File: src/rtl/gdp_pkg.sv
// Shared constants and helpers for gated_delay_pipe: combine-mode codes, fill-counter
// width and a saturating increment used by the optional hit counter.
package gdp_pkg;

  localparam int unsigned MODE_OR  = 0;
  localparam int unsigned MODE_XOR = 1;

  // Enough bits to count 0..depth inclusive.
  function automatic int unsigned fill_width(input int unsigned depth);
    return (depth < 1) ? 1 : $clog2(depth + 1);
  endfunction

  // Increment val, sticking at the all-ones value of a width-bit counter (width <= 32).
  function automatic logic [31:0] sat_inc(input logic [31:0] val, input int unsigned width);
    logic [31:0] max_val;
    max_val = (width >= 32) ? 32'hffff_ffff : ((32'd1 << width) - 32'd1);
    return (val >= max_val) ? max_val : val + 32'd1;
  endfunction

endpackage

File: src/rtl/gdp_stage_chain.sv
// Channel-vector shift chain of DEPTH flops with asynchronous active-high reset and
// a shift enable; all stages hold when en is low.
module gdp_stage_chain #(
  parameter int unsigned WIDTH = 4,
  parameter int unsigned DEPTH = 2
) (
  input  logic             clk,
  input  logic             rst,
  input  logic             en,
  input  logic [WIDTH-1:0] d,
  output logic [WIDTH-1:0] q
);

  logic [WIDTH-1:0] stage_q [DEPTH];

  always_ff @(posedge clk or posedge rst) begin
    if (rst) begin
      for (int k = 0; k < DEPTH; k++) stage_q[k] <= '0;
    end else if (en) begin
      stage_q[0] <= d;
      for (int k = 1; k < DEPTH; k++) stage_q[k] <= stage_q[k-1];
    end
  end

  assign q = stage_q[DEPTH-1];

endmodule

File: src/rtl/gated_delay_pipe.sv
// Per-channel combine (OR/XOR), DEPTH-stage stallable delay, inverted-gate qualify,
// fill tracking with out_vld. Optional saturating hit counter under GDP_HIT_COUNT_EN.
module gated_delay_pipe
  import gdp_pkg::*;
#(
  parameter int unsigned CH    = 4,
  parameter int unsigned DEPTH = 2,
  parameter int unsigned MODE  = 0,
  parameter int unsigned CNT_W = 8
) (
  input  logic             gdp_clk,
  input  logic             gdp_rst,
  input  logic [CH-1:0]    in_a,
  input  logic [CH-1:0]    in_b,
  input  logic [CH-1:0]    gate_n,
  input  logic             stall,
  output logic [CH-1:0]    out_q,
  output logic             out_vld
`ifdef GDP_HIT_COUNT_EN
  ,
  output logic [CNT_W-1:0] hit_cnt
`endif
);

  localparam int unsigned FILL_W = fill_width(DEPTH);

  logic [CH-1:0]     comb_c;
  logic [CH-1:0]     tap;
  logic [FILL_W-1:0] fill_q;

  if (MODE > MODE_XOR) begin : g_bad_mode
    $error("gated_delay_pipe: MODE must be 0 (OR) or 1 (XOR)");
  end

  if (MODE == MODE_XOR) begin : g_xor
    assign comb_c = in_a ^ in_b;
  end else begin : g_or
    assign comb_c = in_a | in_b;
  end

  gdp_stage_chain #(
    .WIDTH (CH),
    .DEPTH (DEPTH)
  ) u_chain (
    .clk (gdp_clk),
    .rst (gdp_rst),
    .en  (~stall),
    .d   (comb_c),
    .q   (tap)
  );

  always_ff @(posedge gdp_clk or posedge gdp_rst) begin
    if (gdp_rst) begin
      fill_q <= '0;
    end else if (!stall && (fill_q != FILL_W'(DEPTH))) begin
      fill_q <= fill_q + 1'b1;
    end
  end

  // Gate is deliberately unregistered: zero-cycle gate_n -> out_q path.
  assign out_q   = ~gate_n & tap;
  assign out_vld = (fill_q == FILL_W'(DEPTH));

`ifdef GDP_HIT_COUNT_EN
  logic [CNT_W-1:0] hit_q;

  always_ff @(posedge gdp_clk or posedge gdp_rst) begin
    if (gdp_rst) begin
      hit_q <= '0;
    end else if (!stall && out_vld && (|out_q)) begin
      hit_q <= CNT_W'(sat_inc(32'(hit_q), CNT_W));
    end
  end

  assign hit_cnt = hit_q;
`endif

endmodule

File: config.mk
export PLATFORM = ihp-sg13g2
export DESIGN_NAME = gated_delay_pipe
export DESIGN_NICKNAME = d
export VERILOG_FILES = /design/src/rtl/gdp_pkg.sv /design/src/rtl/gdp_stage_chain.sv /design/src/rtl/gated_delay_pipe.sv
export SDC_FILE = /design/constraint.sdc
export NUM_CORES = 1
export LEC_CHECK = 0
export ABC_AREA = 1
export BUFFER_PORTS_ARGS = -buffer_cell sg13g2_buf_2
export CAP_MARGIN = 20
export CORE_AREA = 18 18 81 84
export CTS_CLUSTER_DIAMETER = 50
export DETAILED_ROUTE_END_ITERATION = 10
export DIE_AREA = 0 0 99 102
export SLEW_MARGIN = 20
export SYNTH_ARGS = -nofsm -noshare
export SYNTH_HDL_FRONTEND = slang
export SYNTH_SLANG_ARGS = --single-unit
File: constraint.sdc
create_clock -name gdp_clk -period 0.8 [get_ports gdp_clk]
set_input_delay 0.12 -clock gdp_clk [delete_from_list [all_inputs] [get_ports gdp_clk]]
set_output_delay 0.12 -clock gdp_clk [all_outputs]
set_load 0.1 [all_outputs]
==> results of run 1 <==
[power by group]
| group | internal (mW) | total, mW | switching [mW] |
|---|---|---|---|
| clock network | 0.0745 | 0.171 | 0.0963 |
| logic | 0.135 | 0.370 | 0.235 |
| registers | 0.751 | 0.784 | 0.0335 |
| total | 0.960 | 1.33 | 0.365 |
[cell usage after synthesis]
library cell	instances
nand2_1	6
o21ai_1	1
a21oi_1	6
nor3_2	1
nor2b_1	1
inv_4	1
dfrbpq_1	10
buf_8	1
inv_1	7
nand3_1	2
nor2_1	15
[state kept, by name (all words and copies together), names as in the netlist]
signal	flops
u_chain.stage_q	4
u_chain.q	4
fill_q	2
[what timing repair did]
item | 4_1_cts | 5_1_grt
pin swaps | 0 | 0
resized for setup | 1 | 6
endpoints found under the setup margin | 1 | 5
[area by class of cell]
cell class                      count  area (um2)
Multi-Input combinational cell     32       277.6
Sequential cell                    10       489.9
Inverter                            8       48.99
Clock buffer                        3       27.22
Fill cell                         299        2925
Timing Repair Buffer               22       241.3
[worst paths after layout]
kind | slack, ps | end | from
max reg2reg | 300 | fill_q[1]$_DFFE_PP0P_ | fill_q[0]$_DFFE_PP0P_
max | 80 | out_vld | fill_q[1]$_DFFE_PP0P_
min | 150 | u_chain.stage_q[5]$_DFFE_PP0N_ | in_b[1]
max in group asynchronous | 380 | u_chain.q[3]$_DFFE_PP0N_ | gdp_rst
min reg2reg | 300 | u_chain.q[3]$_DFFE_PP0N_ | u_chain.q[3]$_DFFE_PP0N_
min in group asynchronous | 230 | fill_q[0]$_DFFE_PP0P_ | gdp_rst
[worst max-delay path, delay by kind of cell, from the launching register on]
| family | cells | cell delay [ps] |
|---|---|---|
| buffers and inverters | 2 | 180 |
| flip-flops | 1 | 200 |
| AND/OR/NAND/NOR | 1 | 70 |
[layer usage]
layer / vias up / routed length, um / GRT usage (%)
Metal3: 0 / 741 / 4.311
Metal2: 147 / 714 / 4.466
Metal4: 0 / 0 / 0
Metal1: 212 / - / -
Metal5: - / 0 / 0
[per-stage QoR]
| step | cells | hold WS [ps] |
|---|---|---|
| after floorplan | 51 | 237.7 |
| after global placement | 72 | 278.8 |
| after detailed placement | 72 | 282.4 |
| after CTS | 75 | 141.6 |
| after global routing | 75 | 135.5 |
| final | 75 | 150.1 |
[cells by family (layout without fill, tap and decap cells)]
| kind of cell | after synthesis | count (layout) |
|---|---|---|
| and+or+nand+nor | 25 | 25 |
| DFF | 10 | 10 |
| buffers and inverters | 9 | 33 |
| AOI/OAI and AO/OA | 7 | 7 |
==> key figures, run 1 <==
Clocking
  – Reg clk slew, reported paths: approximately 60 ps
  – Clk root buf: buf_2
  – Post-CTS setup buffer count: 0
  – H-tree depth: 1
  – Bufs on Longest Clock Path: 2
  – Clock Latency Late Sink: 160 ps
  – Hold Buf Count CTS: 0
  – Clk sinks: 10
  – CTS tree: built
  – Total CTS buffers: 3

Synth
  – Mux share of post-synthesis cell area: 0%
  – Mapped Cells: 51
  – Simple-gate portion of the synthesized area: 23.84%
  – Top cells by area, synth: dfrbpq_1 (60%), nor2_1 (13%), a21oi_1 (6.6%)
  – Synth Cell Area: 821.9 um2
  – Synth area leader: dfrbpq_1
  – Register area share after synthesis: 59.60%
  – Yosys reg bits: 10
  – Compound-cell area share of the yosys netlist: 7.726%
  – Largest family of logic cells by synthesized area: simple AND/OR/NAND/NOR gates
  – Syn avg cell area: ~16 um2
  – Post-synthesis xor/xnor area fraction: 0%
  – Synth warn: 1
  – Synth top area share: 59.60%
  – Unique masters post-synth: 11
  – Post-Syn Nets: 66

Power
  – VDD IR-drop max: 0.005693 V
  – Power per cell area: 1221 nW/um2
  – Total power: ~1.3 mW
  – Leakage power: about 180 nW

Detailed routing
  – Vias: about 360
  – Residual DRC count: 0
  – Drt first pass iters: 4
  – DRT antenna net count: 0
  – Routed wire length per instance: 19.41 um
  – Drt initial violations: 21
  – WL final: roughly 1500 um
  – Vias per std cell: between 4 and 5

Setup path
  – Reg2Reg Depth: 3
  – CP max FO: 3
  – Setup CP Type: flop to primary output
  – Slowest CP cell: dfrbpq_1
  – CP endpoint kind: primary output
  – Crit-path cells: inv_1, nor2_2, buf_8
  – Data required time of the worst path: around 680 ps
  – CP peak stage delay: 200 ps
  – Crit path DAT: 600 ps
  – Startpoint Class: flop

Place
  – Placer congestion estimate: 0.4902
  – Dpl cell area: ~1000 um2
  – Place WS: ~170 ps
  – Port Buffers: 19
  – Post-DP HPWL: 1234 um

Die
  – I/O pin total: 20
  – Die Width: approximately 100 um
  – DIE AREA: 10100 um2
  – Tap cell count: 0
  – Die H: 102 um
  – # rows: 17
  – Starting Density: 20.50%
  – Core Area: roughly 4000 um2

Layout
  – Area Overhead vs Synth: 32.01%
  – Post-layout utilization of the core: 27.06%
  – Most frequent cells in the layout: buf_2 (18), nor2_1 (11), dfrbpq_1 (10), inv_1 (7)
  – Final Cell Area: 1085 um2
  – Final Net Count: 92
  – Layout cell share with drive strength beyond 1: 40.00%
  – Most common cell after layout, fill and taps aside: buf_2
  – # diodes: 0

STA
  – Max-fanout violation count: 0
  – Post-route minimum period: 718.8 ps
  – Top achievable clock speed: 1391 MHz
  – Final Skew: 2.770 ps
  – Setup Viol. Count Final: 0
  – RSZ-0062 raised after global routing: false
  – Sum of negative setup slack: 0 ps
  – Final Slew Violations: 0
  – Setup slack after layout: 81.16 ps
  – Worst-margin pin slew: around 140 ps
  – Slew HR: between 90% and 100%
  – Ratio of final minimum period to clock period: 89.86%
  – Final-report hold violation count: 0

Global routing
  – Global-route wire length before repair: 2268 um
  – Tot GR Track Use: approximately 2.2%
  – GRT overflow: 0
  – Vias in the first global route: 402
  – Initial antenna violation count: 0
  – Pin count of the biggest net entering global routing: 9

Worst hold path
  – Hold Crit Depth: 3
  – Worst hold path class: input pin to flop

Job
  – Max Cap Viol: 0

Outcome
  – Status: completed
Note: power is estimated with default switching activity, not from simulation.
==> run 2: changes to the inputs <==
Settings changed: CTS_BUF_LIST from default to sg13g2_buf_8, CTS_CLUSTER_SIZE from default to 5, SYNTH_HIERARCHICAL from default to 1.
==> run 2 against run 1 <==
- synthesized area rose by 24%
- clock power up 130%
- register-to-register slack worse by 20 ps
- combinational power rose by 13%
- setup slack worse by 32 ps
- routed wire length up 3.5%
- synthesized cell count rose by 20%
- flip-flop and latch count is the same
- first-iteration DRC count shrank 67%
- via count rose by 10%
- design area grew 13%
- critical path depth decreased by 1
- largest power group unchanged
- highest routed layer is now Metal4
==> key figures, run 2 <==
Synth
  – Top cells by area, synth: dfrbpq_1 (48%), nand2_2 (21%), nand2_1 (7.1%)
  – Syn avg cell area: 16.75 um2 (+3.9%)
  – Register area share after synthesis: 47.96% (-12 points)
  – Largest family of logic cells by synthesized area: simple AND/OR/NAND/NOR gates
  – Post-synthesis xor/xnor area fraction: 0% (unchanged)
  – Compound-cell area share of the yosys netlist: 0% (-7.7 points)
  – Most common cell in the synthesized netlist: nand2_2
  – Mapped Cells: 61 (+20%)
  – Synth warn: 4 (+3)
  – Yosys reg bits: 10 (unchanged)
  – Simple-gate portion of the synthesized area: 38.01% (+14 points)
  – Synth Cell Area: 1022 um2 (+24%)
  – Mux share of post-synthesis cell area: 0% (unchanged)
  – Post-Syn Nets: 76 (+15%)
  – Unique masters post-synth: 13 (+2)
  – Top_reg_cell synth: dfrbpq_1
  – Synth area leader: dfrbpq_1
  – Synth top area share: 47.96% (-12 points)
  – Synth top cells by count: nand2_2 (20), dfrbpq_1 (10), nand2_1 (10)

Die
  – Starting Density: 25.48% (+5.0 points)
  – Core Area: 4010 um2 (unchanged)
  – I/O pin total: 20 (unchanged)
  – Die H: 102 um (unchanged)
  – # rows: 17 (unchanged)
  – Tap cell count: 0 (unchanged)
  – Die Width: 99 um (unchanged)
  – DIE AREA: 10100 um2 (unchanged)

STA
  – Final Skew: 0.7422 ps (-2.028 ps)
  – Worst-margin pin slew: 215.2 ps (+77.20 ps)
  – Final-report hold violation count: 0 (unchanged)
  – Final Slew Violations: 0 (unchanged)
  – Ratio of final minimum period to clock period: 93.82% (+4.0 points)
  – Top achievable clock speed: 1332 MHz (-4.2%)
  – Setup Viol. Count Final: 0 (unchanged)
  – Setup slack after layout: 49.47 ps (-31.68 ps)
  – RSZ-0062 raised after global routing: false
  – Slew HR: 91.42% (-3.1 points)
  – Post-route minimum period: 750.5 ps (+31.68 ps)
  – Sum of negative setup slack: 0 ps (unchanged)
  – Worst hold slack: 228.6 ps (+78.49 ps)
  – Max-fanout violation count: 0 (unchanged)

Layout
  – Area Overhead vs Synth: 20.07%
  – FF+latch area: 489.9 um2 (unchanged)
  – Layout cell share with drive strength beyond 1: 63.29% (+23 points)
  – Footprint of the multi-input gates: 402.8 um2 (+45%)
  – Fillers: 272 (-9.0%)
  – Most common cell after layout, fill and taps aside: nand2_2
  – Final Net Count: 96 (+4.3%)
  – Most frequent cells in the layout: nand2_2 (20), buf_2 (18), nand2_1 (10), dfrbpq_1 (10), nor2b_2 (5)
  – # diodes: 0 (unchanged)

Setup path
  – CP endpoint kind: primary output
  – Data required time of the worst path: 680 ps (about the same)
  – Startpoint Class: flop
  – Flop2flop setup slack: 280 ps (-20 ps)
  – CP max FO: 2 (-1)
  – Setup CP Type: flop to primary output
  – Crit path DAT: 630 ps (+30 ps)

Global routing
  – Vias in the first global route: 426 (+6.0%)
  – Tot GR Track Use: 2.284% (+0.083 points)
  – Pin count of the biggest net entering global routing: 9 (unchanged)
  – GRT overflow: 0 (unchanged)
  – Global-route wire length before repair: 2383 um (+5.1%)
  – Initial antenna violation count: 0 (unchanged)

Detailed routing
  – Vias: 396 (+10%)
  – Drt initial violations: 7 (-67%)
  – Vias per std cell: 5.013 (+4.7%)
  – Metal3 routed WL: 759 um (+2.4%)
  – Routed length on Metal2: 714 um (unchanged)
  – Residual DRC count: 0 (unchanged)
  – Drt first pass iters: 4 (unchanged)
  – WL final: 1507 um (+3.5%)
  – Routed wire length per instance: 19.08 um (-1.7%)
  – DRT antenna net count: 0 (unchanged)
  – DR WL Metal4: 32 um (+32 um)

Clocking
  – Post-CTS setup buffer count: 0 (unchanged)
  – Clock Latency Late Sink: 120 ps (-40 ps)
  – CTS tree: built
  – Total CTS buffers: 3 (unchanged)
  – Clk sinks: 10 (unchanged)
  – Clk root buf: buf_8
  – Bufs on Longest Clock Path: 2 (unchanged)
  – H-tree depth: 1 (unchanged)
  – Reg clk slew, reported paths: 20 ps (-40 ps)

Place
  – Place WS: 131.5 ps (-37.63 ps)
  – Port Buffers: 19 (unchanged)
  – Post-DP HPWL: 1242 um (+0.72%)
  – Placer congestion estimate: 0.5077 (+3.6%)

Job
  – Max Cap Viol: 0 (unchanged)

Outcome
  – Status: completed

Worst hold path
  – Worst hold path class: input pin to asynchronous set/reset pin

Power
  – Leakage power: 183.0 nW (-0.91%)
  – Power per cell area: 1343 nW/um2 (+10%)
  – VDD IR-drop max: 0.005968 V (+4.8%)
run 2: cell types whose count changed in the layout (fill, tap and decap cells not counted), sizes merged, moves of 4 or more:
cell and delta:
or2 +4, nor2 -15, nor2b +4, a21oi -6, nand2 +24
run 2: routing by layer:
layer	global-route usage, %	up-vias	part of all wire (%)
Metal5	0	-	0
Metal4	0.1410	0	2.1
Metal3	3.605	4	50
Metal2	5.595	171	47
Metal1	-	221	-
run 2: critical path: stages (launching register included):
cell      delay [ps]
dfrbpq_1         190
nor2b_2          100
buf_2            210
run 2: layout make-up:
type,instances,area share [%]
repair buffers,20,15.83
clock buffers,3,5.769
inverters,6,5.621
multi-input cells,40,32.84
flip-flops and latches,10,39.94
run 2: stage by stage:
step / cells / utilization [%] / total power [mW] / cell area, um2
floorplan: 61 / - / 1.152 / 1036
global placement: 76 / 28.46 / 1.202 / 1141
detailed placement: 76 / 28.46 / 1.221 / 1141
CTS: 79 / 30.36 / 1.635 / 1217
global route: 79 / 30.59 / 1.701 / 1227
finish: 79 / 30.59 / 1.648 / 1227
run 2: cell families after synthesis:
logic type,count (synthesis)
flops,10
simple gates,40
buf+inv,11
run 2: worst paths after layout:
kind,start,endpoint,depth (start not counted)
max,u_chain/q[3]$_DFFE_PP0P_,out_q[3],2
min,gdp_rst,fill_q[0]$_DFFE_PP0P_,2
max reg2reg,fill_q[0]$_DFFE_PP0P_,fill_q[0]$_DFFE_PP0P_,4
min reg2reg,u_chain/stage_q[5]$_DFFE_PP0P_,u_chain/stage_q[5]$_DFFE_PP0P_,2
max in group asynchronous,gdp_rst,u_chain/q[0]$_DFFE_PP0P_,2
min in group gdp_clk,stall,fill_q[0]$_DFFE_PP0P_,3
run 2: repair_timing:
action / in CTS / in global routing
gates resized for setup: 1 / 1
hold buffers: 0 / 0
endpoints found under the setup margin: 1 / 1
run 2: report_power, final:
part           switching [mW]  internal, mW
clock                   0.122         0.276
sequential             0.0487         0.784
combinational           0.248         0.170
==> run 3: changes to the inputs <==
Settings changed: SYNTH_HIERARCHICAL 1 to default.
Clock period 0.8 ns to 1 ns, I/O delays scaled along.
==> run 3 against run 2 <==
- flip-flop and latch count is the same
- via count shrank 9.1%
- design area shrank 13%
==> key figures, run 3 (synthesized netlist as in run 1, its figures left out) <==
Outcome
  – Status: completed

Clocking
  – Reg clk slew, reported paths: 20 ps (about the same)
  – Clk sinks: 10 (unchanged)
  – Bufs on Longest Clock Path: 2 (unchanged)
  – Clock Latency Late Sink: 120 ps (about the same)
  – Clk root buf: buf_8
  – Hold Buf Count CTS: 0 (unchanged)
  – Post-CTS setup buffer count: 0 (unchanged)
  – Cts repair resizes: 0 (-1)
  – H-tree depth: 1 (unchanged)
  – CTS tree: built
  – Total CTS buffers: 3 (unchanged)

STA
  – Max-fanout violation count: 0 (unchanged)
  – Final Slew Violations: 0 (unchanged)
  – Top achievable clock speed: 1267 MHz
  – Sum of negative setup slack: 0 ps (unchanged)
  – Post-route minimum period: 789.1 ps
  – Setup Viol. Count Final: 0 (unchanged)
  – Final-report hold violation count: 0 (unchanged)
  – Setup slack after layout: 210.9 ps (+161.4 ps)
  – Slew HR: 91.39% (about the same)
  – Ratio of final minimum period to clock period: 78.91%
  – RSZ-0062 raised after global routing: false
  – Final Skew: 1.268 ps (+0.5260 ps)
  – Worst-margin pin slew: 216.0 ps (+0.7968 ps)

Setup path
  – Setup CP Type: flop to primary output
  – CP endpoint kind: primary output
  – CP max FO: 3 (+1)
  – Slowest CP cell: buf_2
  – Family with the most delay on the worst path: buffers and inverters
  – Crit-path cells: inv_1, nor2_1, buf_2
  – Startpoint Class: flop
  – CP bufs+invs: 2 (+1)
  – Data required time of the worst path: 850 ps (+170 ps)
  – Crit path DAT: 640 ps (about the same)
  – CP peak stage delay: 220 ps (about the same)

Place
  – Post-DP HPWL: 1224 um (-1.5%)
  – Place WS: 285.6 ps (+154.0 ps)
  – Port Buffers: 19 (unchanged)
  – Placed Instances: 73 (-3.9%)
  – Placer congestion estimate: 0.5085 (+0.16%)

Worst hold path
  – Worst hold path class: input pin to flop

Global routing
  – Global-route wire length before repair: 2332 um (-2.1%)
  – Initial antenna violation count: 0 (unchanged)
  – Tot GR Track Use: 2.347% (+0.063 points)
  – Vias in the first global route: 392 (-8.0%)
  – Pin count of the biggest net entering global routing: 9 (unchanged)
  – GRT overflow: 0 (unchanged)

Power
  – Total power: 1.195 mW (-27%)
  – Power per cell area: 1116 nW/um2 (-17%)
  – VDD IR-drop max: 0.003313 V (-44%)
  – Leakage power: 189.4 nW (+3.5%)

Die
  – DIE AREA: 10100 um2 (unchanged)
  – Die H: 102 um (unchanged)
  – Tap cell count: 0 (unchanged)
  – Starting Density: 20.50% (-5.0 points)
  – # rows: 17 (unchanged)
  – Core Area: 4010 um2 (unchanged)
  – I/O pin total: 20 (unchanged)
  – Die Width: 99 um (unchanged)

Detailed routing
  – DRT antenna net count: 0 (unchanged)
  – Residual DRC count: 0 (unchanged)
  – Routed wire length per instance: 19.33 um (+1.3%)
  – WL final: 1469 um (-2.5%)
  – Drt initial violations: 22 (+15)
  – DR WL Metal4: 0 um (-100%)
  – Routed length on Metal2: 681 um (-4.6%)
  – Vias: 360 (-9.1%)
  – Drt first pass iters: 2 (-2)
  – Metal3 routed WL: 788 um (+3.8%)
  – Vias per std cell: 4.737 (-5.5%)

Layout
  – Footprint of the multi-input gates: 259.5 um2 (-36%)
  – Final Net Count: 93 (-3.1%)
  – Final non-filler cell total: 76 (-3.8%)
  – Area Overhead vs Synth: 30.24%
  – FF+latch area: 489.9 um2 (unchanged)
  – Layout cell share with drive strength beyond 1: 31.58% (-32 points)
  – Most frequent cells in the layout: buf_2 (19), nor2_1 (15), dfrbpq_1 (10), inv_1 (7)
  – Most common cell after layout, fill and taps aside: buf_2
  – # diodes: 0 (unchanged)
  – Fillers: 277 (+1.8%)

Job
  – Max Cap Viol: 0 (unchanged)
==> run 3: per-stage QoR <==
step	utilization (%)	cell area [um2]	hold WS [ps]
after floorplan	-	821.9	264.4
after global placement	24.93	999.7	281.7
after detailed placement	24.93	999.7	286.1
after CTS	26.70	1071	215.0
after global routing	26.70	1071	224.6
final	26.70	1071	217.3
==> run 3: path summary, 6_finish.rpt <==
| check | endpoint | start | slack (ps) | cells after the start |
|---|---|---|---|---|
| worst max-delay path | out_vld | fill_q[1]$_DFFE_PP0P_ | 210 | 3 |
| worst min-delay path | u_chain.stage_q[4]$_DFFE_PP0N_ | in_b[0] | 220 | 3 |
| max in group asynchronous | u_chain.stage_q[5]$_DFFE_PP0N_ | gdp_rst | 460 | 3 |
| min in group asynchronous | u_chain.stage_q[4]$_DFFE_PP0N_ | gdp_rst | 340 | 2 |
| worst min register to register | u_chain.q[3]$_DFFE_PP0N_ | u_chain.q[3]$_DFFE_PP0N_ | 290 | 2 |
| worst max register to register | fill_q[1]$_DFFE_PP0P_ | fill_q[0]$_DFFE_PP0P_ | 510 | 3 |
==> run 3: final cells by class <==
class                      count  share of cell area [%]
clock buffer                   3                   6.610
inverter                       8                   4.576
multi-input combinational     32                   24.24
sequential                    10                   45.76
timing repair buffer          23                   18.81
==> run 3: report_power, final <==
group          internal, mW  total (mW)  switching [mW]
logic                0.0667       0.246           0.180
registers             0.604       0.630          0.0256
clock network         0.220       0.319          0.0981
total                 0.891        1.20           0.303
==> run 3: layer usage <==
layer   share of wire (%)  global-route usage, %  vias up
Metal2                 46                  5.407      143
Metal5                  0                      0        -
Metal3                 54                  4.088        0
Metal1                  -                      -      217
Metal4                  0                      0        0
==> run 3: worst reg2reg max path: cells and delay by family, from the launching register on <==
kind | cells | stage delay [ps]
AND/OR/NAND/NOR | 3 | 160
flip-flops | 1 | 220
